--- src/rtl/write_alert_logger_if.sv ---
// Alert-stream and readout bundle for write_alert_logger.
// master: the side that drives alerts and consumes log entries.
// slave:  the logger itself.
// Optional WRITE_ALERT_TIMESTAMP_EN adds the rd_timestamp signal.
interface write_alert_logger_if;

    // Upstream alert stream from the memory write monitor
    logic       alert_valid;
    logic [1:0] alert_module_id;
    logic [3:0] alert_addr;
    logic [3:0] alert_data;

    // First-word-fall-through readout
    logic       rd_ready;
    logic       rd_valid;
    logic [1:0] rd_module_id;
    logic [3:0] rd_addr;
    logic [3:0] rd_data;
`ifdef WRITE_ALERT_TIMESTAMP_EN
    logic [15:0] rd_timestamp;
`endif

    modport master (
        output alert_valid, alert_module_id, alert_addr, alert_data, rd_ready,
        input  rd_valid, rd_module_id, rd_addr, rd_data
`ifdef WRITE_ALERT_TIMESTAMP_EN
        , input rd_timestamp
`endif
    );

    modport slave (
        input  alert_valid, alert_module_id, alert_addr, alert_data, rd_ready,
        output rd_valid, rd_module_id, rd_addr, rd_data
`ifdef WRITE_ALERT_TIMESTAMP_EN
        , output rd_timestamp
`endif
    );

endinterface

--- src/rtl/write_alert_logger.sv ---
// Converts level-held write alerts into discrete events, queues them in a
// first-word-fall-through FIFO, and tracks per-module saturating violation
// counters with sticky lockout flags for the bus-side write blocker.
// Define WRITE_ALERT_TIMESTAMP_EN to store a 16-bit cycle stamp per entry
// and expose it on bus.rd_timestamp.
module write_alert_logger #(
    parameter int unsigned DEPTH       = 8,
    parameter int unsigned CNT_W       = 4,
    parameter int unsigned LOCK_THRESH = 3
) (
    input  logic                     clk,
    input  logic                     rst,
    write_alert_logger_if.slave      bus,
    output logic [$clog2(DEPTH):0]   fifo_count,
    output logic                     overflow,
    output logic [7:0]               drop_count,
    input  logic [3:0]               clear_lockout,
    output logic [3:0]               lockout,
    output logic [4*CNT_W-1:0]       viol_count
);

    localparam int unsigned AW = $clog2(DEPTH);
    localparam int unsigned CW = AW + 1;
    localparam int unsigned PW = 10;  // {module_id, addr, data}
`ifdef WRITE_ALERT_TIMESTAMP_EN
    localparam int unsigned EW = PW + 16;
`else
    localparam int unsigned EW = PW;
`endif

    localparam logic [CW-1:0]    FULL_CNT = CW'(DEPTH);
    localparam logic [CNT_W-1:0] CNT_MAX  = {CNT_W{1'b1}};
    localparam logic [CNT_W-1:0] THRESH   = CNT_W'(LOCK_THRESH);

    // ------------------------------------------------------------------
    // Event detection
    // ------------------------------------------------------------------
    logic [PW-1:0] payload;
    logic          prev_valid_q;
    logic [PW-1:0] prev_payload_q;
    logic          new_event;

    assign payload = {bus.alert_module_id, bus.alert_addr, bus.alert_data};

    // A held alert logs once; a rising edge or a payload change is a new event.
    assign new_event = bus.alert_valid &&
                       (!prev_valid_q || (payload != prev_payload_q));

    // History of last cycle's alert, sampled every cycle
    always_ff @(posedge clk) begin
        if (rst) begin
            prev_valid_q   <= 1'b0;
            prev_payload_q <= '0;
        end else begin
            prev_valid_q   <= bus.alert_valid;
            prev_payload_q <= payload;
        end
    end

    // ------------------------------------------------------------------
    // Optional free-running timestamp
    // ------------------------------------------------------------------
    logic [EW-1:0] entry;

`ifdef WRITE_ALERT_TIMESTAMP_EN
    logic [15:0] ts_q;

    // Free-running cycle counter, wraps naturally at 16 bits
    always_ff @(posedge clk) begin
        if (rst) begin
            ts_q <= '0;
        end else begin
            ts_q <= ts_q + 16'd1;
        end
    end

    assign entry = {ts_q, payload};
`else
    assign entry = payload;
`endif

    // ------------------------------------------------------------------
    // FIFO
    // ------------------------------------------------------------------
    logic [EW-1:0] mem_q [DEPTH];
    logic [AW-1:0] wr_ptr_q, wr_ptr_d;
    logic [AW-1:0] rd_ptr_q, rd_ptr_d;
    logic [CW-1:0] count_q, count_d;
    logic          full;
    logic          not_empty;
    logic          push;
    logic          pop;
    logic          drop;

    assign not_empty = (count_q != '0);
    assign full      = (count_q == FULL_CNT);
    assign pop       = not_empty && bus.rd_ready;
    // A pop in the same cycle frees the slot, so a full FIFO still accepts.
    assign push      = new_event && (!full || pop);
    assign drop      = new_event && full && !pop;

    // Pointer and occupancy next-state; pointers wrap since DEPTH is 2^AW
    always_comb begin
        wr_ptr_d = wr_ptr_q;
        rd_ptr_d = rd_ptr_q;
        count_d  = count_q;
        if (push) begin
            wr_ptr_d = wr_ptr_q + AW'(1);
        end
        if (pop) begin
            rd_ptr_d = rd_ptr_q + AW'(1);
        end
        unique case ({push, pop})
            2'b10:   count_d = count_q + CW'(1);
            2'b01:   count_d = count_q - CW'(1);
            default: count_d = count_q;
        endcase
    end

    // Pointer and occupancy registers
    always_ff @(posedge clk) begin
        if (rst) begin
            wr_ptr_q <= '0;
            rd_ptr_q <= '0;
            count_q  <= '0;
        end else begin
            wr_ptr_q <= wr_ptr_d;
            rd_ptr_q <= rd_ptr_d;
            count_q  <= count_d;
        end
    end

    // Storage array; contents are don't-care until covered by count_q
    always_ff @(posedge clk) begin
        if (push) begin
            mem_q[wr_ptr_q] <= entry;
        end
    end

    // ------------------------------------------------------------------
    // Drop tracking
    // ------------------------------------------------------------------
    logic       overflow_q;
    logic [7:0] drop_cnt_q;

    // Sticky overflow and saturating drop counter; only rst clears them
    always_ff @(posedge clk) begin
        if (rst) begin
            overflow_q <= 1'b0;
            drop_cnt_q <= '0;
        end else if (drop) begin
            overflow_q <= 1'b1;
            if (drop_cnt_q != 8'hFF) begin
                drop_cnt_q <= drop_cnt_q + 8'd1;
            end
        end
    end

    // ------------------------------------------------------------------
    // Per-module violation counters and lockout
    // ------------------------------------------------------------------
    logic [3:0][CNT_W-1:0] cnt_q, cnt_d;
    logic [3:0]            lock_q, lock_d;

    // Count every event, logged or dropped; clear beats a same-cycle increment
    always_comb begin
        cnt_d  = cnt_q;
        lock_d = lock_q;
        for (int k = 0; k < 4; k++) begin
            if (clear_lockout[k]) begin
                cnt_d[k]  = '0;
                lock_d[k] = 1'b0;
            end else if (new_event && (bus.alert_module_id == 2'(k)) &&
                         (cnt_q[k] != CNT_MAX)) begin
                cnt_d[k] = cnt_q[k] + CNT_W'(1);
                if (cnt_d[k] == THRESH) begin
                    lock_d[k] = 1'b1;
                end
            end
        end
    end

    // Counter and lockout registers
    always_ff @(posedge clk) begin
        if (rst) begin
            cnt_q  <= '0;
            lock_q <= '0;
        end else begin
            cnt_q  <= cnt_d;
            lock_q <= lock_d;
        end
    end

    // ------------------------------------------------------------------
    // Outputs
    // ------------------------------------------------------------------
    logic [EW-1:0] head;

    // Head entry, forced to zero while empty
    always_comb begin
        head = '0;
        if (not_empty) begin
            head = mem_q[rd_ptr_q];
        end
    end

    assign bus.rd_valid     = not_empty;
    assign bus.rd_module_id = head[9:8];
    assign bus.rd_addr      = head[7:4];
    assign bus.rd_data      = head[3:0];
`ifdef WRITE_ALERT_TIMESTAMP_EN
    assign bus.rd_timestamp = head[EW-1:PW];
`endif

    assign fifo_count = count_q;
    assign overflow   = overflow_q;
    assign drop_count = drop_cnt_q;
    assign lockout    = lock_q;
    assign viol_count = cnt_q;

endmodule

--- src/flat_wrapper.sv ---
// flat-port wrapper written by rule: the top's interface ports become plain ports
module write_alert_logger_flat 
#(
    parameter int unsigned DEPTH       = 8,
    parameter int unsigned CNT_W       = 4,
    parameter int unsigned LOCK_THRESH = 3
)
  (clk, rst, fifo_count, overflow, drop_count, clear_lockout, lockout, viol_count, bus_alert_valid, bus_alert_module_id, bus_alert_addr, bus_alert_data, bus_rd_ready, bus_rd_valid, bus_rd_module_id, bus_rd_addr, bus_rd_data);
  write_alert_logger_if bus_i ();
  input  logic clk;
  input  logic rst;
  output logic [$clog2(DEPTH):0] fifo_count;
  output logic overflow;
  output logic [7:0] drop_count;
  input  logic [3:0] clear_lockout;
  output logic [3:0] lockout;
  output logic [4*CNT_W-1:0] viol_count;
  input wire logic [$bits(bus_i.alert_valid)-1:0] bus_alert_valid;
  input wire logic [$bits(bus_i.alert_module_id)-1:0] bus_alert_module_id;
  input wire logic [$bits(bus_i.alert_addr)-1:0] bus_alert_addr;
  input wire logic [$bits(bus_i.alert_data)-1:0] bus_alert_data;
  input wire logic [$bits(bus_i.rd_ready)-1:0] bus_rd_ready;
  output wire logic [$bits(bus_i.rd_valid)-1:0] bus_rd_valid;
  output wire logic [$bits(bus_i.rd_module_id)-1:0] bus_rd_module_id;
  output wire logic [$bits(bus_i.rd_addr)-1:0] bus_rd_addr;
  output wire logic [$bits(bus_i.rd_data)-1:0] bus_rd_data;
  assign bus_i.alert_valid = bus_alert_valid;
  assign bus_i.alert_module_id = bus_alert_module_id;
  assign bus_i.alert_addr = bus_alert_addr;
  assign bus_i.alert_data = bus_alert_data;
  assign bus_i.rd_ready = bus_rd_ready;
  assign bus_rd_valid = bus_i.rd_valid;
  assign bus_rd_module_id = bus_i.rd_module_id;
  assign bus_rd_addr = bus_i.rd_addr;
  assign bus_rd_data = bus_i.rd_data;
  write_alert_logger #(.DEPTH(DEPTH), .CNT_W(CNT_W), .LOCK_THRESH(LOCK_THRESH)) u_core (.clk(clk), .rst(rst), .bus(bus_i), .fifo_count(fifo_count), .overflow(overflow), .drop_count(drop_count), .clear_lockout(clear_lockout), .lockout(lockout), .viol_count(viol_count));
endmodule
--- config.mk ---
export PLATFORM = ihp-sg13g2
export DESIGN_NAME = write_alert_logger_flat
export DESIGN_NICKNAME = d
export VERILOG_FILES = /design/src/rtl/write_alert_logger_if.sv /design/src/rtl/write_alert_logger.sv /design/src/flat_wrapper.sv
export SDC_FILE = /design/constraint.sdc
export NUM_CORES = 1
export LEC_CHECK = 0
export BUFFER_PORTS_ARGS = -buffer_cell sg13g2_buf_2
export CAP_MARGIN = 0
export CORE_UTILIZATION = 62
export DETAILED_ROUTE_END_ITERATION = 8
export GPL_ROUTABILITY_DRIVEN = 0
export PLACE_DENSITY_LB_ADDON = 0.3
export SYNTH_ARGS = -nofsm -noshare
export SYNTH_HDL_FRONTEND = slang
export SYNTH_SLANG_ARGS = --single-unit
--- constraint.sdc ---
create_clock -name clk -period 3.4 [get_ports clk]
set_input_delay 0.34 -clock clk [delete_from_list [all_inputs] [get_ports clk]]
set_output_delay 0.34 -clock clk [all_outputs]
set_load 0.03 [all_outputs]
# Word level (Yosys, flattened, before mapping)
# Memories as Yosys holds them, arrays and structs flattened. A register that Yosys moved wholly into a read port is not among the register bits.
# Index checks and enable logic that the tools add are counted.
# word_totals
ff_bits	50
ram_bits	80
input_bits	18
output_inout_bits	44
word_cells	77
memories	1
# mem_list
name	words	word_bits	read_ports	rd_ports_with_merged_regs	write_ports	line_no	source
u_core.mem_q	8	10	1	1	1	write_alert_logger.sv:85	logic [EW-1:0] mem_q [DEPTH];
# op_classes
addsub	9
n_eq_ne	16
mux	6
reduce_logical	30
# op_table
operator	n
$add A4 B1 Y4 const B	5
$eq A4 B2 Y1 const B	4
$ne A4 B4 Y1 const B	4
$logic_and A1 B1 Y1	13
$mux W10	1
$ne A10 B10 Y1	1
$reduce_and A2 Y1	5
$add A8 B1 Y8 const B	1
$ne A8 B8 Y1 const B	1
$pmux W4 S2	1
$reduce_or A2 Y1	4
$add A3 B1 Y3 const B	2
$eq A2 B2 Y1 const B	3
$mux W3	2
$eq A2 B1 Y1 const B	2
$eq A4 B4 Y1 const B	1
$reduce_bool A4 Y1	1
$sub A4 B1 Y4 const B	1
$logic_not A1 Y1	3
$logic_not A2 Y1	1
$logic_or A1 B1 Y1	2
$mux W1	2
$reduce_bool A2 Y1	1

# Depth between registers and ports, before layout
# depth
word_depth	6
ltp_mapped	10
depth_no_buf	6

# Least setup slack after synthesis
# No wires, ideal clock.
# synth_timing
path_kind	in2reg
start	in bus_alert_data[3]
end	mem u_core.mem_q[5][9] (netlist bit)
setup_ps	122
arrival_time_ps	1247
required_ps	3278
path_slack_ps	2031
path_stages	7
path_buffers	2
path_cell_list	buf_8 > xnor2_1 > nand4_1 > nor3_2 > or3_2 > buf_8 > mux2_1
# synth_via
elab_chain_cells	6
# synth_rtl
item	line_no	source
start: declaration	flat_wrapper.sv:21	input wire logic [$bits(bus_i.alert_data)-1:0] bus_alert_data;
$ne A10 B10 Y1	write_alert_logger.sv:47	(!prev_valid_q || (payload != prev_payload_q));
$logic_or A1 B1 Y1	write_alert_logger.sv:47	
$logic_and A1 B1 Y1	write_alert_logger.sv:46	assign new_event = bus.alert_valid &&
$logic_and A1 B1 Y1	write_alert_logger.sv:99	assign push = new_event && (!full || pop);
$mux W1	write_alert_logger.sv:135	if (push) begin
$mux W1 (not written as such)	write_alert_logger.sv:136	mem_q[wr_ptr_q] <= entry;
end: declaration	write_alert_logger.sv:85	
# No other way between the ends.

==> flow_summary.yaml <==
status:
  status: "finished with violations"
  violations: "max-fanout violations"
floorplan:
  io_pins: 62
  coreArea_um2: 19700
  die_x_um: 177
  dieArea_um2: 31200
  die_h_um: 177
  num_rows: 37
  initial_core_util_pct: 62.9
  n_tap_cell: 0
yosys:
  netlist_area_um2: 12400
  synth.area.top_cells: "dfrbpq_1 52%, mux2_1 14%, mux4_1 6.1%"
  synth_top_area_cell: "dfrbpq_1"
  syn_inst: 590
  ys_types: 33
  seq_area_frac_synth_pct: 52.5
  avgSynthCellArea_um2: 21.0
  synthDominantCellAreaShare_pct: 52.5
  yosys_warnings: 1
  ys_ff_latch: 133
hold_path:
  min_delay_path_depth: 2
  hp-class: "in -> reg"
  hold_path_startpoint: "bus_alert_data[1]"
worst_setup_path:
  startpoint_type: "flip-flop"
  worst_ep_required_time_ns: 3.06
  arrival_ns: 1.77
  r2r_cells: 10
  crit_fanout: 8
  end_kind: "output port"
  r2r_start: "u_core.prev_payload_q[2]$_SDFF_PP0_"
  path_class: "reg -> out"
routing:
  dr_total_vias: 5056
  drtIter0Drc: 366
  ant_nets: 0
  wl_per_cell_um: 26.7
  drc: 0
  viasPerCell: 6.08
  first_pass_iters: 5
  wl_um: 22200
cells_and_area:
  layout.area.seq_um2: 6520
  area_growth_pct: 21.6
  final_cell_mix: "133 x dfrbpq_1, 133 x tiehi, 94 x mux2_1"
  fillers: 735
  multi_input_area_um2: 5020
  final_nets: 846
  antenna_cells: 0
  finalInstanceArea_um2: 15100
  fin_cells: 831
  drive_above_1_share_pct: 13.7
power_and_ir_drop:
  leakage_nw: 409
  ir_drop_uv: 3160
  power_density_nw_per_um2: 331
  power_mw: 5.00
run:
  cap_violations: 0
sta:
  fmax_mhz: 473
  drv_fanout: 1
  worst_pin_slew_ns: 0.633
  tns_ns: 0
  maxSlewHeadroom_pct: 74.7
  finalSetupViolations: 0
  period_needed_ns: 2.11
  holdWs_ns: 0.152
  drv_slew: 0
  hold_viol: 0
  min_period_over_period_pct: 62.2
  rsz0062_at_grt: "no"
  skew_ns: 0.00505
clock_network:
  cts_tree: "built"
  cts_buffer_depth: 3
  cts_resized: 0
  holdBufCountCts: 0
  cts_buffers: 49
  h-tree-depth: 5
  clockRootBuffer: "buf_8"
  insertion_delay_ns: 0.36
  clk_pin_slew_worst_paths_ns: 0.02
  cts_sinks: 133
  cts_setup_buffers: 0
grt:
  grt_pass1_vias: 5274
  grt_pass1_wl_um: 35200
  grt.overflow.total: 0
  grt.total_usage_pct: 9.83
  grt_max_degree: 17
  antenna_found_initial: 0
placed_design:
  hpwl_um: 16100
  dp.cells: 777
  numPortBuffers: 61
  placed_area_um2: 13600
## critical path, cell delays in order (launching register included)
cell and delay (ns):
dfrbpq_1 0.39, buf_1 0.43, mux4_1 0.34, nand2b_1 0.05
a21oi_1 0.07, buf_2 0.13
## final timing paths
kind	endpoint	slack [ns]
worst min register to register	u_core.lockout[0]$_SDFFE_PP0P_	0.29
worst max-delay path	bus_rd_data[3]	1.29
worst min-delay path	u_core.prev_payload_q[1]$_SDFF_PP0_	0.15
worst max register to register	u_core.viol_count[5]$_SDFFE_PP0P_	1.54
## stage by stage
step           utilization, %  worst slack [ns]
2_1_floorplan               -              2.03
3_3_place_gp             68.7              1.37
3_5_place_dp             68.7              1.34
4_1_cts                  76.5              1.26
5_1_grt                  76.5              1.17
6_report                 76.5              1.29
## area by class of cell
| type | instances | area share [%] |
|---|---|---|
| clock inverters | 5 | 0.180 |
| clock buffers | 49 | 9.96 |
| flip-flops and latches | 133 | 43.2 |
| repair buffers | 111 | 6.07 |
| multi-input cells | 373 | 33.3 |
| tie cells | 133 | 6.39 |
| inverters | 27 | 0.973 |
## registers in the layout (all words and copies together), names as in the netlist, 3 cells and up, named ones only
signal and count:
u_core.lockout 4, u_core.prev_payload_q 10, u_core.viol_count 16, u_core.mem_q 80, u_core.wr_ptr_q 3, u_core.rd_ptr_q 3, u_core.drop_count 8, u_core.fifo_count 4
## synthesized netlist by cell type
| master | instances |
|---|---|
| nor4_2 | 1 |
| nand2_1 | 25 |
| buf_2 | 9 |
| or3_2 | 1 |
| xor2_1 | 2 |
| o21ai_1 | 4 |
| nand2b_1 | 10 |
| buf_1 | 24 |
| mux4_1 | 20 |
| buf_16 | 1 |
| nand3_1 | 20 |
| nor4_1 | 14 |
| nor2_1 | 32 |
| a22oi_1 | 5 |
| or2_1 | 5 |
| buf_4 | 11 |
| tiehi | 1 |
| a21oi_1 | 26 |
| nand4_1 | 30 |
| or3_1 | 1 |
| and4_1 | 7 |
| nor2b_1 | 19 |
| or4_1 | 3 |
| buf_8 | 11 |
| xnor2_1 | 11 |
| dfrbpq_1 | 133 |
| nor3_2 | 2 |
| mux2_1 | 94 |
| and3_1 | 6 |
| inv_1 | 27 |
| a221oi_1 | 7 |
| nor3_1 | 14 |
| and2_1 | 14 |
## metal layers
layer   routed length, um  vias up  share of wire [%]  GRT usage (%)
Metal1                  -     2584                  -              -
Metal2              12300     2304                 55           26.1
Metal3               9060      168                 41           14.4
Metal4                850        0                3.8          0.189
Metal5                  0        -                  0              0
## logic make-up (layout without fill, tap and decap cells)
logic type	after synthesis	after routing	share of synthesized area, %
mux	114	114	19.9
flops	133	133	52.5
xor+xnor	13	13	1.52
buf+inv	83	192	6.99
compound gates	42	42	3.45
simple gates	204	204	15.6
other cells	1	133	0.0585
## power by group
part | internal (mW) | switching [mW]
combinational | 0.262 | 0.285
clock | 1.40 | 0.567
sequential | 2.40 | 0.0884
total | 4.06 | 0.940
(Power assumes the default switching activity.)
